### src/rtl/mem_stage_ctrl_pkg.sv
// Shared definitions for the RNBIP memory-stage controller: op codes, FSM states, SP reset value.
package mem_stage_ctrl_pkg;

  localparam logic [2:0] OpNop   = 3'd0;
  localparam logic [2:0] OpLoad  = 3'd1;
  localparam logic [2:0] OpStore = 3'd2;
  localparam logic [2:0] OpPush  = 3'd3;
  localparam logic [2:0] OpPop   = 3'd4;
  localparam logic [2:0] OpCall  = 3'd5;
  localparam logic [2:0] OpRet   = 3'd6;

  localparam logic [7:0] SpResetDefault = 8'hFF;

  typedef enum logic [0:0] {
    StIdle  = 1'b0,
    StPopRd = 1'b1
  } state_e;

endpackage

### src/rtl/mem_stage_ctrl_if.sv
// Bundle between EX/MEM, the memory-stage controller, the data memory and the WB stage.
interface mem_stage_ctrl_if #(
  parameter int unsigned DATA_W = 8,
  parameter int unsigned ADDR_W = 8
) ();
  logic              in_valid;
  logic              in_ready;
  logic [2:0]        in_op;
  logic [ADDR_W-1:0] in_r0;
  logic [DATA_W-1:0] in_rn;
  logic [ADDR_W-1:0] in_npc;
  logic [ADDR_W-1:0] SP_out;
  logic [ADDR_W-1:0] R0_out;
  logic [DATA_W-1:0] RN_out;
  logic [ADDR_W-1:0] NPC_out;
  logic              S2;
  logic              S5;
  logic              RD;
  logic              WR;
  logic [DATA_W-1:0] mem_rdata;
  logic              wb_valid;
  logic [DATA_W-1:0] wb_data;
  logic              wb_is_pc;
  logic              sp_ovf;
  logic              sp_unf;

  modport master (
    input  in_valid, in_op, in_r0, in_rn, in_npc, mem_rdata,
    output in_ready, SP_out, R0_out, RN_out, NPC_out, S2, S5, RD, WR,
    output wb_valid, wb_data, wb_is_pc, sp_ovf, sp_unf
  );

  modport slave (
    output in_valid, in_op, in_r0, in_rn, in_npc, mem_rdata,
    input  in_ready, SP_out, R0_out, RN_out, NPC_out, S2, S5, RD, WR,
    input  wb_valid, wb_data, wb_is_pc, sp_ovf, sp_unf
  );
endinterface

### src/rtl/mem_sp_unit.sv
// Stack pointer with push/pop update and, under MEM_STACK_GUARD_EN, overflow/underflow guard
// with sticky flags. Without the macro SP wraps freely and the flags are tied low.
module mem_sp_unit #(
  parameter int unsigned       ADDR_W   = 8,
  parameter logic [ADDR_W-1:0] SP_RESET = '1
) (
  input  logic              clk,
  input  logic              rst_n,
  input  logic              push_i,
  input  logic              pop_i,
  output logic [ADDR_W-1:0] sp_o,
  output logic              push_ok_o,
  output logic              pop_ok_o,
  output logic              ovf_o,
  output logic              unf_o
);
  logic [ADDR_W-1:0] sp_q, sp_d;

`ifdef MEM_STACK_GUARD_EN
  logic ovf_q, ovf_d, unf_q, unf_d;

  assign push_ok_o = (sp_q != '0);
  assign pop_ok_o  = (sp_q != SP_RESET);

  always_comb begin
    ovf_d = ovf_q | (push_i & ~push_ok_o);
    unf_d = unf_q | (pop_i & ~pop_ok_o);
  end

  always_ff @(posedge clk or negedge rst_n) begin
    if (!rst_n) begin
      ovf_q <= 1'b0;
      unf_q <= 1'b0;
    end else begin
      ovf_q <= ovf_d;
      unf_q <= unf_d;
    end
  end

  assign ovf_o = ovf_q;
  assign unf_o = unf_q;
`else
  assign push_ok_o = 1'b1;
  assign pop_ok_o  = 1'b1;
  assign ovf_o     = 1'b0;
  assign unf_o     = 1'b0;
`endif

  // Stack grows downward: push decrements, pop increments.
  always_comb begin
    sp_d = sp_q;
    if (push_i && push_ok_o) begin
      sp_d = sp_q - ADDR_W'(1);
    end else if (pop_i && pop_ok_o) begin
      sp_d = sp_q + ADDR_W'(1);
    end
  end

  always_ff @(posedge clk or negedge rst_n) begin
    if (!rst_n) sp_q <= SP_RESET;
    else        sp_q <= sp_d;
  end

  assign sp_o = sp_q;
endmodule

### src/rtl/mem_stage_ctrl.sv
// RNBIP memory-stage initiator: decodes memory ops, drives data-memory controls, owns SP and
// registers the write-back result. Stack guard is compiled in with MEM_STACK_GUARD_EN.
module mem_stage_ctrl
  import mem_stage_ctrl_pkg::*;
#(
  parameter int unsigned       DATA_W   = 8,
  parameter int unsigned       ADDR_W   = 8,
  parameter logic [ADDR_W-1:0] SP_RESET = SpResetDefault
) (
  input logic              clk,
  input logic              rst_n,
  mem_stage_ctrl_if.master bus
);
  state_e            state_q, state_d;
  logic              is_ret_q, is_ret_d;
  logic              pop_unf_q, pop_unf_d;
  logic              wb_valid_q, wb_valid_d;
  logic [DATA_W-1:0] wb_data_q, wb_data_d;
  logic              wb_is_pc_q, wb_is_pc_d;

  logic              rd, wr, s2, s5, ready, push, pop, push_ok, pop_ok;
  logic [ADDR_W-1:0] sp;

  mem_sp_unit #(
    .ADDR_W  (ADDR_W),
    .SP_RESET(SP_RESET)
  ) u_sp (
    .clk      (clk),
    .rst_n    (rst_n),
    .push_i   (push),
    .pop_i    (pop),
    .sp_o     (sp),
    .push_ok_o(push_ok),
    .pop_ok_o (pop_ok),
    .ovf_o    (bus.sp_ovf),
    .unf_o    (bus.sp_unf)
  );

  always_comb begin
    state_d    = state_q;
    is_ret_d   = is_ret_q;
    pop_unf_d  = pop_unf_q;
    wb_valid_d = 1'b0;
    wb_data_d  = wb_data_q;
    wb_is_pc_d = wb_is_pc_q;
    rd         = 1'b0;
    wr         = 1'b0;
    s2         = 1'b0;
    s5         = 1'b1;
    ready      = 1'b0;
    push       = 1'b0;
    pop        = 1'b0;
    unique case (state_q)
      StIdle: begin
        ready = 1'b1;
        if (bus.in_valid) begin
          case (bus.in_op)
            OpLoad: begin
              rd         = 1'b1;
              wb_valid_d = 1'b1;
              wb_data_d  = bus.mem_rdata;
              wb_is_pc_d = 1'b0;
            end
            OpStore: wr = 1'b1;
            OpPush, OpCall: begin
              push = 1'b1;
              wr   = push_ok;
              s2   = 1'b1;
              s5   = (bus.in_op == OpPush);
            end
            // SP is incremented now so the read in StPopRd addresses the top-of-stack byte.
            OpPop, OpRet: begin
              pop       = 1'b1;
              pop_unf_d = ~pop_ok;
              is_ret_d  = (bus.in_op == OpRet);
              state_d   = StPopRd;
            end
            default: ;
          endcase
        end
      end
      StPopRd: begin
        rd         = ~pop_unf_q;
        s2         = 1'b1;
        wb_valid_d = 1'b1;
        wb_data_d  = pop_unf_q ? '0 : bus.mem_rdata;
        wb_is_pc_d = is_ret_q;
        state_d    = StIdle;
      end
      default: state_d = StIdle;
    endcase
  end

  always_ff @(posedge clk or negedge rst_n) begin
    if (!rst_n) begin
      state_q    <= StIdle;
      is_ret_q   <= 1'b0;
      pop_unf_q  <= 1'b0;
      wb_valid_q <= 1'b0;
      wb_data_q  <= '0;
      wb_is_pc_q <= 1'b0;
    end else begin
      state_q    <= state_d;
      is_ret_q   <= is_ret_d;
      pop_unf_q  <= pop_unf_d;
      wb_valid_q <= wb_valid_d;
      wb_data_q  <= wb_data_d;
      wb_is_pc_q <= wb_is_pc_d;
    end
  end

  assign bus.in_ready = ready;
  assign bus.RD       = rd;
  assign bus.WR       = wr;
  assign bus.S2       = s2;
  assign bus.S5       = s5;
  assign bus.SP_out   = sp;
  assign bus.R0_out   = bus.in_r0;
  assign bus.RN_out   = bus.in_rn;
  assign bus.NPC_out  = bus.in_npc;
  assign bus.wb_valid = wb_valid_q;
  assign bus.wb_data  = wb_data_q;
  assign bus.wb_is_pc = wb_is_pc_q;
endmodule

### src/flat_wrapper.sv
// flat-port wrapper written by rule: the top's interface ports become plain ports
module mem_stage_ctrl_flat import mem_stage_ctrl_pkg::*;
#(
  parameter int unsigned       DATA_W   = 8,
  parameter int unsigned       ADDR_W   = 8,
  parameter logic [ADDR_W-1:0] SP_RESET = SpResetDefault
)
  (clk, rst_n, bus_in_valid, bus_in_op, bus_in_r0, bus_in_rn, bus_in_npc, bus_mem_rdata, bus_in_ready, bus_SP_out, bus_R0_out, bus_RN_out, bus_NPC_out, bus_S2, bus_S5, bus_RD, bus_WR, bus_wb_valid, bus_wb_data, bus_wb_is_pc, bus_sp_ovf, bus_sp_unf);
  mem_stage_ctrl_if #(.DATA_W(DATA_W), .ADDR_W(ADDR_W)) bus_i ();
  input logic clk;
  input logic rst_n;
  input wire logic [$bits(bus_i.in_valid)-1:0] bus_in_valid;
  input wire logic [$bits(bus_i.in_op)-1:0] bus_in_op;
  input wire logic [$bits(bus_i.in_r0)-1:0] bus_in_r0;
  input wire logic [$bits(bus_i.in_rn)-1:0] bus_in_rn;
  input wire logic [$bits(bus_i.in_npc)-1:0] bus_in_npc;
  input wire logic [$bits(bus_i.mem_rdata)-1:0] bus_mem_rdata;
  output wire logic [$bits(bus_i.in_ready)-1:0] bus_in_ready;
  output wire logic [$bits(bus_i.SP_out)-1:0] bus_SP_out;
  output wire logic [$bits(bus_i.R0_out)-1:0] bus_R0_out;
  output wire logic [$bits(bus_i.RN_out)-1:0] bus_RN_out;
  output wire logic [$bits(bus_i.NPC_out)-1:0] bus_NPC_out;
  output wire logic [$bits(bus_i.S2)-1:0] bus_S2;
  output wire logic [$bits(bus_i.S5)-1:0] bus_S5;
  output wire logic [$bits(bus_i.RD)-1:0] bus_RD;
  output wire logic [$bits(bus_i.WR)-1:0] bus_WR;
  output wire logic [$bits(bus_i.wb_valid)-1:0] bus_wb_valid;
  output wire logic [$bits(bus_i.wb_data)-1:0] bus_wb_data;
  output wire logic [$bits(bus_i.wb_is_pc)-1:0] bus_wb_is_pc;
  output wire logic [$bits(bus_i.sp_ovf)-1:0] bus_sp_ovf;
  output wire logic [$bits(bus_i.sp_unf)-1:0] bus_sp_unf;
  assign bus_i.in_valid = bus_in_valid;
  assign bus_i.in_op = bus_in_op;
  assign bus_i.in_r0 = bus_in_r0;
  assign bus_i.in_rn = bus_in_rn;
  assign bus_i.in_npc = bus_in_npc;
  assign bus_i.mem_rdata = bus_mem_rdata;
  assign bus_in_ready = bus_i.in_ready;
  assign bus_SP_out = bus_i.SP_out;
  assign bus_R0_out = bus_i.R0_out;
  assign bus_RN_out = bus_i.RN_out;
  assign bus_NPC_out = bus_i.NPC_out;
  assign bus_S2 = bus_i.S2;
  assign bus_S5 = bus_i.S5;
  assign bus_RD = bus_i.RD;
  assign bus_WR = bus_i.WR;
  assign bus_wb_valid = bus_i.wb_valid;
  assign bus_wb_data = bus_i.wb_data;
  assign bus_wb_is_pc = bus_i.wb_is_pc;
  assign bus_sp_ovf = bus_i.sp_ovf;
  assign bus_sp_unf = bus_i.sp_unf;
  mem_stage_ctrl #(.DATA_W(DATA_W), .ADDR_W(ADDR_W), .SP_RESET(SP_RESET)) u_core (.clk(clk), .rst_n(rst_n), .bus(bus_i));
endmodule
### config.mk
export PLATFORM = asap7
export DESIGN_NAME = mem_stage_ctrl_flat
export DESIGN_NICKNAME = d
export VERILOG_FILES = /design/src/rtl/mem_stage_ctrl_pkg.sv /design/src/rtl/mem_stage_ctrl_if.sv /design/src/rtl/mem_sp_unit.sv /design/src/rtl/mem_stage_ctrl.sv /design/src/flat_wrapper.sv
export SDC_FILE = /design/constraint.sdc
export NUM_CORES = 1
export LEC_CHECK = 0
export ABC_AREA = 1
export BUFFER_PORTS_ARGS = -buffer_cell BUFx2_ASAP7_75t_R
export CORE_MARGIN = 1.5
export CORE_UTILIZATION = 35
export CORNER = TC
export CTS_CLUSTER_SIZE = 28
export DETAILED_ROUTE_END_ITERATION = 8
export PLACE_DENSITY_LB_ADDON = 0.12
export RECOVER_POWER = 25
export SLEW_MARGIN = 20
export SYNTH_ARGS = -nofsm -noshare
export SYNTH_HDL_FRONTEND = slang
export SYNTH_HIERARCHICAL = 1
export SYNTH_MINIMUM_KEEP_SIZE = 0
export SYNTH_SLANG_ARGS = --single-unit
### constraint.sdc
# times in ps, capacitances in fF
create_clock -name clk -period 300 [get_ports clk]
set_clock_uncertainty 15 [all_clocks]
set_input_delay 30 -clock clk [delete_from_list [all_inputs] [get_ports clk]]
set_output_delay 30 -clock clk [all_outputs]
set_load 2 [all_outputs]
* Yosys cells after proc, flatten, opt, wreduce, memory -nomap -nowiden
Cells that the tools add are included. Widths: inputs -> output; s select.
Storage, ports and cells: input port bits 38, logic and storage cells 49, output and inout bits 49, register bits after elaboration 20
Operators by class: bitwise gates (word level) 1, eq/ne operators 8, multiplexer cells 26, $add $sub $neg 2, reductions and logical operators 6
Operators with widths (count):
- $mux 8 | 4
- $mux 1 | 17
- $pmux 8 s2 | 1
- $eq 3x3->1 const B | 3
- $add 8x1->8 const B | 1
- $pmux 1 s2 | 4
- $sub 8x1->8 const B | 1
- $eq 3x2->1 const B | 2
- $ne 2x2->1 const B | 2
- $reduce_or 2->1 | 2
- $eq 3x1->1 const B | 1
- $reduce_and 3->1 | 1
- $reduce_or 3->1 | 1
- $reduce_and 2->1 | 1
- $reduce_bool 2->1 | 1
- $not 1->1 | 1

* Logic depth before layout (Yosys ltp)
Gate-level depths: netlist of the first run.
depth after elaboration 7, depth in mapped cells 11, mapped depth without buffers 10

* Hierarchy
Netlist of the first run, hierarchy kept.
By module, submodules not included:
- mem_stage_ctrl | sequential area each 4.928 sq um, area each 15.134 sq um, times used 1, cells an instance 120
- mem_sp_unit | sequential area each 3.033 sq um, area each 10.760 sq um, times used 1, cells an instance 84

* Least setup slack after synthesis of the first run
Ideal clock, no wire load.
path kind register to register, from register u_core.state_q, to register u_core.u_sp.sp_q[4] (netlist: u_core/u_sp/sp_o[4]), library setup time 18.9 ps, stages on the path, launching flop included 10, period minus slack after synthesis 346.1 ps, arrival time 312.2 ps, setup slack -46.1 ps, cells stage by stage DFFASRHQNx1 AND2x2 NAND3x1 INVx1 BUFx12f XNOR2x1 NAND3x1 NAND2x1 XOR2x2 AO21x2
On the way: cells in the longest elaborated chain, start to end 2, elaborated cells on any way between the ends 4, those cells by class 3 x mux; 1 x reduce/logical
Ends and longest elaborated chain:
- start, declared | line mem_stage_ctrl.sv:14 | state_e state_q, state_d;
- start signal, assigned | line mem_stage_ctrl.sv:96 | state_q <= StIdle;
- start signal, assigned | line mem_stage_ctrl.sv:103 | state_q <= state_d;
- $mux 1 (*) | line mem_stage_ctrl.sv:53 | unique case (state_q)
- net u_core.push | line mem_stage_ctrl.sv:21 | logic rd, wr, s2, s5, ready, push, pop, push_ok, pop_ok;
- $mux 8 or $reduce_bool 2->1 (tied branches)
- end signal, assigned | line mem_sp_unit.sv:61 | else sp_q <= sp_d;
- end, declared | line mem_sp_unit.sv:17 | logic [ADDR_W-1:0] sp_q, sp_d;
The timed path passes the listed nets; every way through them passes the cells marked *. A chain may end at the register's enable or synchronous reset.

* Worst setup path after layout of the first run
Ends and elaborated chain as after synthesis.

==> results.ini, run 1 <==
[placement]
numPortBuffers=36
hpwl_um=390
gp_congestion=0.509

[floorplan]
io_pins=87
dieArea_um2=135
core-area_um2=71.9
rows=31
die_h_um=11.6
die_w_um=11.6
start_util=0.360

[synthesis]
synth_fa_ha_area_frac=0.00788
synth_cell_types=29
synth_area_per_cell_um2=0.127
yosys_warnings=34
synthCells=204
yosysTopAreaCell=DFFASRHQNx1
synth-xor-area-share=0.0580
synth_seq_cells=21
synthTopCellsByArea=DFFASRHQNx1, BUFx2, NAND2x2, OAI21x1, NAND2x1
synth_area_um2=25.9
synth_compound_area_frac=0.180
ys_seq_area_frac=0.307
synth_top_cell_area_share=0.307
synth_comb_area_leader=simple AND/OR/NAND/NOR gates
yosys.area_share.simple=0.262

[power]
p_per_area_mw_per_mm2=13200
p_int_uw=245
power_leakage_nw=23.8
p_clk_frac=0.124
sw_frac_of_total=0.424
seqPwrFrac=0.308
peakVddDrop_v=0.00271
p_switching_uw=180
pwr-share-comb=0.568

[finish]
areaGrowthSynthToFinish_pct=24.5
utilization=0.449
nets=313
antenna_cells=0
nFillCells=449
drive_gt1_frac=0.458

[clocking]
clk_root_buffer_cell=BUFx2
cts_tree=done
numClockSinks=21
clock_path_buffers=2
insertion_delay_ps=49
path_clk_slew_ps=42
numCtsBuffers=3
h-tree-depth=1

[timing]
slew_headroom=0.721
period_minus_slack_ps=310
worstMarginPinSlew_ps=89.4
hold_viol=0
setup_viol=4
slew_viol_final=0
final.setup.worst_slack_ps=-10.3
fmax_mhz=3220
holdWs_ps=4.81
rsz0062_at_grt=yes
period_share=1.03

[setup_path]
path_class=reg -> reg
critPathMaxFanout=7
reg2reg_depth=9
startpoint_type=register
end_kind=register
cp.arrival_ps=330
cp.required_ps=319

[routing]
antenna_left=0
drt_wl_total_um=497
dr_total_vias=1769
wire_per_inst_um=1.48
viasPerCell=5.28
drc=0
initialDrtViolationCount=12
dr.pass1.iters=4

[status]
outcome=finished with violations
violations=setup timing

[global_routing]
grt_usage=0.0472
grt_pass1_wl_um=829
grt_max_degree=14
grt_pass1_vias=1721
grt_overflow=0

[job]
max_cap_violations=0

[min_path]
hold_depth=5
hold_path_class=in -> reg

## what timing repair did
item | in CTS | in global routing
hold buffers | 12 | 0
gates resized for setup | 2 | 2
pin swaps | 5 | 3
setup buffers | 3 | 2
hold endpoints to repair | 29 | 0
endpoints found under the setup margin | 6 | 6
## cell usage in the layout (no fill, tap or decap), drive strengths merged
cell,Yosys,routed
XOR2,5,5
TIEHI,2,23
FA,1,1
AND4,1,1
NAND3,6,6
NOR2,14,14
OA22,1,1
DFFASRHQN,21,21
OA21,8,8
INV,34,34
XNOR2,4,4
NAND2,31,31
BUF,34,81
AOI21,4,4
NOR3,2,2
AO21,9,9
OAI22,2,2
AND2,6,6
TIELO,1,2
OAI21,18,18
## stage by stage
step,std cells,TNS [ps],total power [mW],setup WS (ps),cell area [um^2]
2_1_floorplan,226,-157,0.313,-38.0,26.9
3_3_place_gp,314,-6.85,0.368,-3.49,30.4
3_5_place_dp,314,-17.2,0.368,-6.97,30.4
4_1_cts,333,-34.0,0.426,-14.2,32.0
5_1_grt,335,-88.1,0.446,-19.1,32.2
6_report,335,-23.4,0.425,-10.3,32.2
## cell type report
cell class / instances / area, um^2 / area share
multi-input combinational: 112 / 13.1 / 0.408
tap: 62 / 1.81 / 0.0561
tie: 25 / 1.09 / 0.0339
sequential: 21 / 7.96 / 0.247
inverter: 34 / 1.63 / 0.0507
clock buffer: 4 / 0.423 / 0.0131
timing repair buffer: 77 / 6.18 / 0.192
## metal layers
metal / up-vias / global-route usage / routed length (um) / share of wire
M4: 55 / 0.0167 / 41 / 0.082
M2: 926 / 0.102 / 195 / 0.39
M5: 6 / 0.0233 / 36 / 0.072
M1: 700 / - / - / -
M3: 82 / 0.0892 / 222 / 0.45
M7: - / 0 / 0 / 0
M6: 0 / 0.00139 / 0 / 0
## final timing paths
kind | startpoint | endpoint | slack (ps)
worst max-delay path | u_core/state_q | u_core/u_sp/sp_o[4] | -10
worst min-delay path | bus_mem_rdata[2] | u_core/bus.wb_data[2] | 5
worst min register to register | u_core/is_ret_q | u_core/is_ret_q | 41
worst max register to register | u_core/state_q | u_core/u_sp/sp_o[4] | -10
max in group asynchronous | rst_n | u_core/bus.wb_valid | 188
min in group asynchronous | rst_n | u_core/u_sp/sp_o[7] | 16
## Yosys cell counts, drive strengths merged
library cell and n:
BUF 34, TIEHI 2, AND4 1, DFFASRHQN 21, INV 34, OA21 8
AND2 6, TIELO 1, OA22 1, XNOR2 4, AO21 9, XOR2 5
AOI21 4, NOR3 2, NOR2 14, FA 1, OAI21 18, NAND2 31
OAI22 2, NAND3 6
## cell families (layout without fill, tap and decap cells)
family / after synthesis / after routing
AO/OA/AOI/OAI: 42 / 42
XOR/XNOR: 9 / 9
adder cells (fa/ha/maj): 1 / 1
buffers and inverters: 68 / 115
flip-flops: 21 / 21
other: 3 / 25
AND/OR/NAND/NOR: 60 / 60
## worst max-delay path, stage by stage (launching register included)
cell         delay [ps]
DFFASRHQNx1          68
AND2x2               28
NAND3x1              17
INVx2                17
BUFx6f               25
XNOR2x1              31
NAND3x1              27
NAND2x1              14
XOR2x2               33
AO21x2               19
## power by group through the flow
| stage | clock, mW | combinational [mW] | sequential (mW) |
|---|---|---|---|
| 6_report | 0.0527 | 0.241 | 0.131 |
| 3_3_place_gp | 0 | 0.234 | 0.134 |
| 5_1_grt | 0.0568 | 0.255 | 0.134 |
| 4_1_cts | 0.0546 | 0.241 | 0.131 |
| 2_1_floorplan | 0 | 0.185 | 0.128 |
| 3_5_place_dp | 0 | 0.234 | 0.134 |
## registers in the layout, indices dropped and copies added (netlist names)
register             count
u_core/is_ret_q          1
u_core/bus.wb_valid      1
u_core/pop_unf_q         1
u_core/bus.wb_is_pc      1
u_core/bus.wb_data       8
u_core/state_q           1
u_core/u_sp/sp_o         8
No activity file was read; power rests on OpenSTA's default activity.
==> inputs of run 2 (changes only) <==
--- a/config.mk
+++ b/config.mk
@@ -8,12 +8,13 @@
 export ABC_AREA = 1
 export BUFFER_PORTS_ARGS = -buffer_cell BUFx2_ASAP7_75t_R
 export CORE_MARGIN = 1.5
-export CORE_UTILIZATION = 35
+export CORE_UTILIZATION = 45
 export CORNER = TC
 export CTS_CLUSTER_SIZE = 28
 export DETAILED_ROUTE_END_ITERATION = 8
 export PLACE_DENSITY_LB_ADDON = 0.12
 export RECOVER_POWER = 25
+export SETUP_SLACK_MARGIN = 15.0
 export SLEW_MARGIN = 20
 export SYNTH_ARGS = -nofsm -noshare
 export SYNTH_HDL_FRONTEND = slang
==> results.ini, run 2 (synthesis results as in run 1) <==
[power]
p_switching_uw=181
p_int_uw=248
p_per_area_mw_per_mm2=13100
pwr-share-comb=0.576
sw_frac_of_total=0.422
peakVddDrop_v=0.00318
seqPwrFrac=0.303
p_total_uw=429
power_leakage_nw=25.3
p_clk_frac=0.121

[setup_path]
crit_path_max_incr_delay_ps=69
critPathMaxFanout=7
end_kind=register
cp.arrival_ps=331
r2r_slack_ps=-12
cp_slowest_cell=DFFASRHQNx1
critPathBufInv=2
startpoint_type=register
path_cells=AND2x2 -> NAND3x1 -> INVx2 -> BUFx6f -> XNOR2x1 -> NAND3x1 -> NAND2x1 -> XOR2x2 -> AO21x2
crit_path_frequent_cell=NAND3x1
cp.required_ps=319
path_delay_family=simple AND/OR/NAND/NOR gates
path_class=reg -> reg

[global_routing]
grt_overflow=0
grt_max_degree=14
grt_pass1_vias=1693
grt_pass1_wl_um=782
grt_usage=0.0541

[routing]
antenna_left=0
viasPerCell=5.44
drc=0
dr.pass1.iters=3
drt_wl_total_um=460
initialDrtViolationCount=26
wire_per_inst_um=1.39
dr_total_vias=1796

[finish]
areaGrowthSynthToFinish_pct=26.6
final_cells=330
antenna_cells=0
seq_area_um2=7.96
drive_gt1_frac=0.475
nFillCells=340
final_common_cell=BUFx2
final_cell_area_um2=32.8
nets=316
multi_input_area_um2=13.3
layout_common_cells=BUFx2, INVx1, BUFx3

[clocking]
h-tree-depth=1
numClockSinks=21
cts_tree=done
clk_root_buffer_cell=BUFx2
numCtsBuffers=3
path_clk_slew_ps=39
clock_path_buffers=2
insertion_delay_ps=49

[job]
max_cap_violations=0

[timing]
hold_viol=0
period_minus_slack_ps=312
fmax_mhz=3210
period_share=1.04
slew_viol_final=0
holdWs_ps=6.41
rsz0062_at_grt=yes
setup_viol=3
slew_headroom=0.729
worstMarginPinSlew_ps=86.7
final.setup.worst_slack_ps=-11.7

[placement]
post_dp_cell_area_um2=30.1
gp_congestion=0.507
numPortBuffers=36
hpwl_um=364
placed_cells=304

[floorplan]
die_w_um=10.6
dieArea_um2=112
core-area_um2=55.1
start_util=0.470
die_h_um=10.6
rows=27
io_pins=87

[min_path]
hold_path_class=in -> reg

[status]
outcome=finished with violations
violations=setup timing

run 2: cell count changes in the layout (fill, tap and decap cells not counted):
cell and delta:
NAND3x2 +1, INVx1 -1, BUFx12f +1, INVx2 +1, NAND3x1 -1, BUFx5 -1
NOR2x2 +1, BUFx6f +3, NOR2x1 -1
run 2: repair_timing:
action                     CTS  global route
hold endpoints to repair    29             0
hold buffers                12             0
setup buffers                4             6
pin swaps                    4             1
setup endpoints to repair   10            10
gates resized for setup      2             6
run 2: metrics by stage:
step / setup slack (ps) / setup TNS, ps / util
after floorplan: -38.0 / -157 / -
after global placement: -3.00 / -3.00 / 0.546
after detailed placement: -3.98 / -12.1 / 0.546
after CTS: -8.91 / -16.6 / 0.580
after global routing: -20.9 / -60.0 / 0.595
final: -11.7 / -18.5 / 0.595
run 2: cell type report:
| cell class | instances | share of cell area |
|---|---|---|
| multi-input cells | 112 | 0.406 |
| tie cells | 25 | 0.0333 |
| flip-flops and latches | 21 | 0.243 |
| well taps | 54 | 0.0480 |
| inverters | 34 | 0.0502 |
| repair buffers | 80 | 0.206 |
| clock buffers | 4 | 0.0129 |
run 2: path summary, 6_finish.rpt:
check / startpoint / endpoint / cells past startpoint
max reg2reg: u_core/state_q / u_core/u_sp/sp_o[4] / 9
min: bus_mem_rdata[1] / u_core/bus.wb_data[1] / 5
min reg2reg: u_core/is_ret_q / u_core/is_ret_q / 1
min in group asynchronous: rst_n / u_core/u_sp/sp_o[7] / 4
max in group asynchronous: rst_n / u_core/bus.wb_data[7] / 5
max: u_core/state_q / u_core/u_sp/sp_o[4] / 9
run 2: metal layers:
layer / track usage / up-vias / routed length [um]
M1: - / 704 / -
M2: 0.119 / 946 / 180
M3: 0.103 / 86 / 213
M4: 0.0148 / 54 / 36
M5: 0.0261 / 6 / 29
M6: 0.00231 / 0 / 1
M7: 0 / - / 0
run 2: worst min-delay path, stage by stage:
cell	delay (ps)
BUFx2	15
BUFx2	17
OA21x2	16
OAI21x1	8
NAND2x2	7
run 2: power groups by stage:
| stage | Combinational [mW] | Clock, mW | Sequential, mW |
|---|---|---|---|
| floorplan | 0.185 | 0 | 0.128 |
| global placement | 0.237 | 0 | 0.133 |
| detailed placement | 0.237 | 0 | 0.133 |
| CTS | 0.243 | 0.0537 | 0.130 |
| global route | 0.261 | 0.0558 | 0.132 |
| finish | 0.247 | 0.0519 | 0.130 |
==> inputs of run 3 (changes only) <==
--- a/config.mk
+++ b/config.mk
@@ -8,16 +8,14 @@
 export ABC_AREA = 1
 export BUFFER_PORTS_ARGS = -buffer_cell BUFx2_ASAP7_75t_R
 export CORE_MARGIN = 1.5
-export CORE_UTILIZATION = 45
+export CORE_UTILIZATION = 42
 export CORNER = TC
 export CTS_CLUSTER_SIZE = 28
 export DETAILED_ROUTE_END_ITERATION = 8
-export PLACE_DENSITY_LB_ADDON = 0.12
+export PLACE_DENSITY_LB_ADDON = 0.1
 export RECOVER_POWER = 25
 export SETUP_SLACK_MARGIN = 15.0
 export SLEW_MARGIN = 20
 export SYNTH_ARGS = -nofsm -noshare
 export SYNTH_HDL_FRONTEND = slang
-export SYNTH_HIERARCHICAL = 1
-export SYNTH_MINIMUM_KEEP_SIZE = 0
 export SYNTH_SLANG_ARGS = --single-unit
==> results.ini, run 3 <==
[routing]
wire_per_inst_um=1.63
dr.pass1.iters=2
antenna_left=0
drc=0
dr_total_vias=1542
initialDrtViolationCount=39
viasPerCell=5.37
drt_wl_total_um=469

[synthesis]
synth.most_common_cell=BUFx2
ys_seq_area_frac=0.361
synthFlopType=DFFASRHQNx1
synth_area_per_cell_um2=0.127
yosysTopAreaCell=DFFASRHQNx1
synthCells=166
synthTopCellsByArea=DFFASRHQNx1, BUFx2, XOR2x2, AO21x1, AND2x2
synth_seq_cells=20
async_flop_share=1.00
yosys_warnings=1
synth_cell_types=27
synth_top_cells_by_count=BUFx2, INVx1, DFFASRHQNx1, AO21x1, AND2x2
synth_top_cell_area_share=0.361
synth_area_um2=21.0

[finish]
drive_gt1_frac=0.485
utilization=0.579
nFillCells=291
layout_common_cells=BUFx2, INVx1, DFFASRHQNx1, TIEHIx1, AO21x1
final_cells=287
antenna_cells=0
nets=277
final_common_cell=BUFx2
areaGrowthSynthToFinish_pct=30.4

[setup_path]
cp.arrival_ps=320
crit_start=u_core.state_q
cp_slowest_cell=DFFASRHQNx1
cp.required_ps=319
critPathMaxFanout=4
startpoint_type=register
r2r-start=u_core.state_q
path_class=reg -> reg
end_kind=register
crit_path_max_incr_delay_ps=71
path_cells=AND2x4 -> NAND3x2 -> BUFx6f -> INVx8 -> FAx1 -> INVx1 -> AO21x1 -> XOR2x2 -> AO21x1
crit_path_frequent_cell=AO21x1

[power]
seqPwrFrac=0.297
p_clk_frac=0.102
sw_frac_of_total=0.406
pwr-share-comb=0.601
p_switching_uw=157
p_int_uw=229
power_leakage_nw=20.3
p_per_area_mw_per_mm2=14100
peakVddDrop_v=0.00276

[clocking]
path_clk_slew_ps=39
clock_path_buffers=2
cts_tree=done
h-tree-depth=1
clk_root_buffer_cell=BUFx2
numCtsBuffers=3
numClockSinks=20
insertion_delay_ps=49

[floorplan]
io_pins=87
dieArea_um2=102
die_w_um=10.1
core-area_um2=47.4
rows=25
start_util=0.444
die_h_um=10.1

[global_routing]
grt_pass1_wl_um=742
grt_max_degree=13
grt_usage=0.0576
grt_overflow=0
grt_pass1_vias=1556

[timing]
rsz0062_at_grt=yes
fmax_mhz=3320
final.setup.worst_slack_ps=-0.920
hold_viol=0
slew_headroom=0.819
setup_viol=1
slew_viol_final=0
period_share=1.00
worstMarginPinSlew_ps=57.9
period_minus_slack_ps=301
holdWs_ps=2.20

[placement]
placed_cells=256
numPortBuffers=36
dp_slack_ps=-0.326
gp_congestion=0.520
hpwl_um=373

[status]
violations=setup timing
outcome=finished with violations

[min_path]
hold_path_class=in -> reg
holdCritStartpoint=bus_in_op[1]

[job]
max_cap_violations=0

## run 3: final cells by class
class	instances	area [um^2]	area share
Clock buffer	3	0.219	0.00797
Timing Repair Buffer	75	5.85	0.213
Tap cell	50	1.46	0.0532
Sequential cell	20	7.58	0.276
Tie cell	22	0.962	0.0351
Clock inverter	1	0.0729	0.00266
Inverter	29	1.43	0.0521
Multi-Input combinational cell	87	9.86	0.359
## run 3: critical path: cells and delay by family, from the launching register on
family,cells,cell delay (ps)
compound gates,2,43
xor+xnor,1,32
simple gates,2,45
buf+inv,3,52
flops,1,71
fa+ha+maj,1,26
## run 3: logic make-up (layout without fill, tap and decap cells)
kind of cell    after synthesis  count (layout)  share of synthesized area
xor+xnor                     14              14                      0.109
compound gates               29              29                      0.136
simple gates                 43              43                      0.212
fa+ha+maj                     1               1                    0.00971
buf+inv                      57             108                      0.169
flops                        20              20                      0.361
other cells                   2              22                    0.00416
## run 3: per-layer routing
layer  wire length [um]  vias to the layer above  GRT usage
M1                    -                      593          -
M2                  151                      789      0.102
M3                  195                       68      0.107
M4                   58                       82     0.0359
M5                   60                       10     0.0379
M6                    3                        0    0.00451
M7                    0                        -          0
## run 3: final timing paths
| kind | end | slack, ps | depth (start not counted) |
|---|---|---|---|
| hold / removal | u_core.is_ret_q | 2 | 3 |
| max in group asynchronous | u_core.bus.wb_is_pc | 190 | 5 |
| setup reg to reg | u_core.u_sp.sp_o[4] | -0.9 | 9 |
| hold reg to reg | u_core.bus.wb_is_pc | 39 | 1 |
| min in group asynchronous | u_core.u_sp.sp_o[6] | 14 | 4 |
| setup / recovery | u_core.u_sp.sp_o[4] | -0.9 | 9 |
## run 3: power groups by stage
stage | logic, mW | clock network [mW] | registers (mW)
global route | 0.244 | 0.0419 | 0.116
finish | 0.232 | 0.0392 | 0.115
floorplan | 0.171 | 0 | 0.117
global placement | 0.216 | 0 | 0.117
detailed placement | 0.217 | 0 | 0.117
CTS | 0.231 | 0.0397 | 0.115
## run 3: through the flow
step           power [mW]  TNS, ps  area [um^2]
6_report            0.386   -0.920         27.4
5_1_grt             0.402    -47.9         27.4
4_1_cts             0.385    -7.31         27.3
3_5_place_dp        0.335   -0.326         25.0
3_3_place_gp        0.333        0         25.0
2_1_floorplan       0.288    -59.7         22.0
## run 3: what timing repair did
item,4_1_cts,5_1_grt
cloned,0,0
resized for setup,1,1
pin swaps,8,5
setup buffers,5,1
hold buffers,21,0
hold endpoints to repair,29,0
endpoints found under the setup margin,5,7
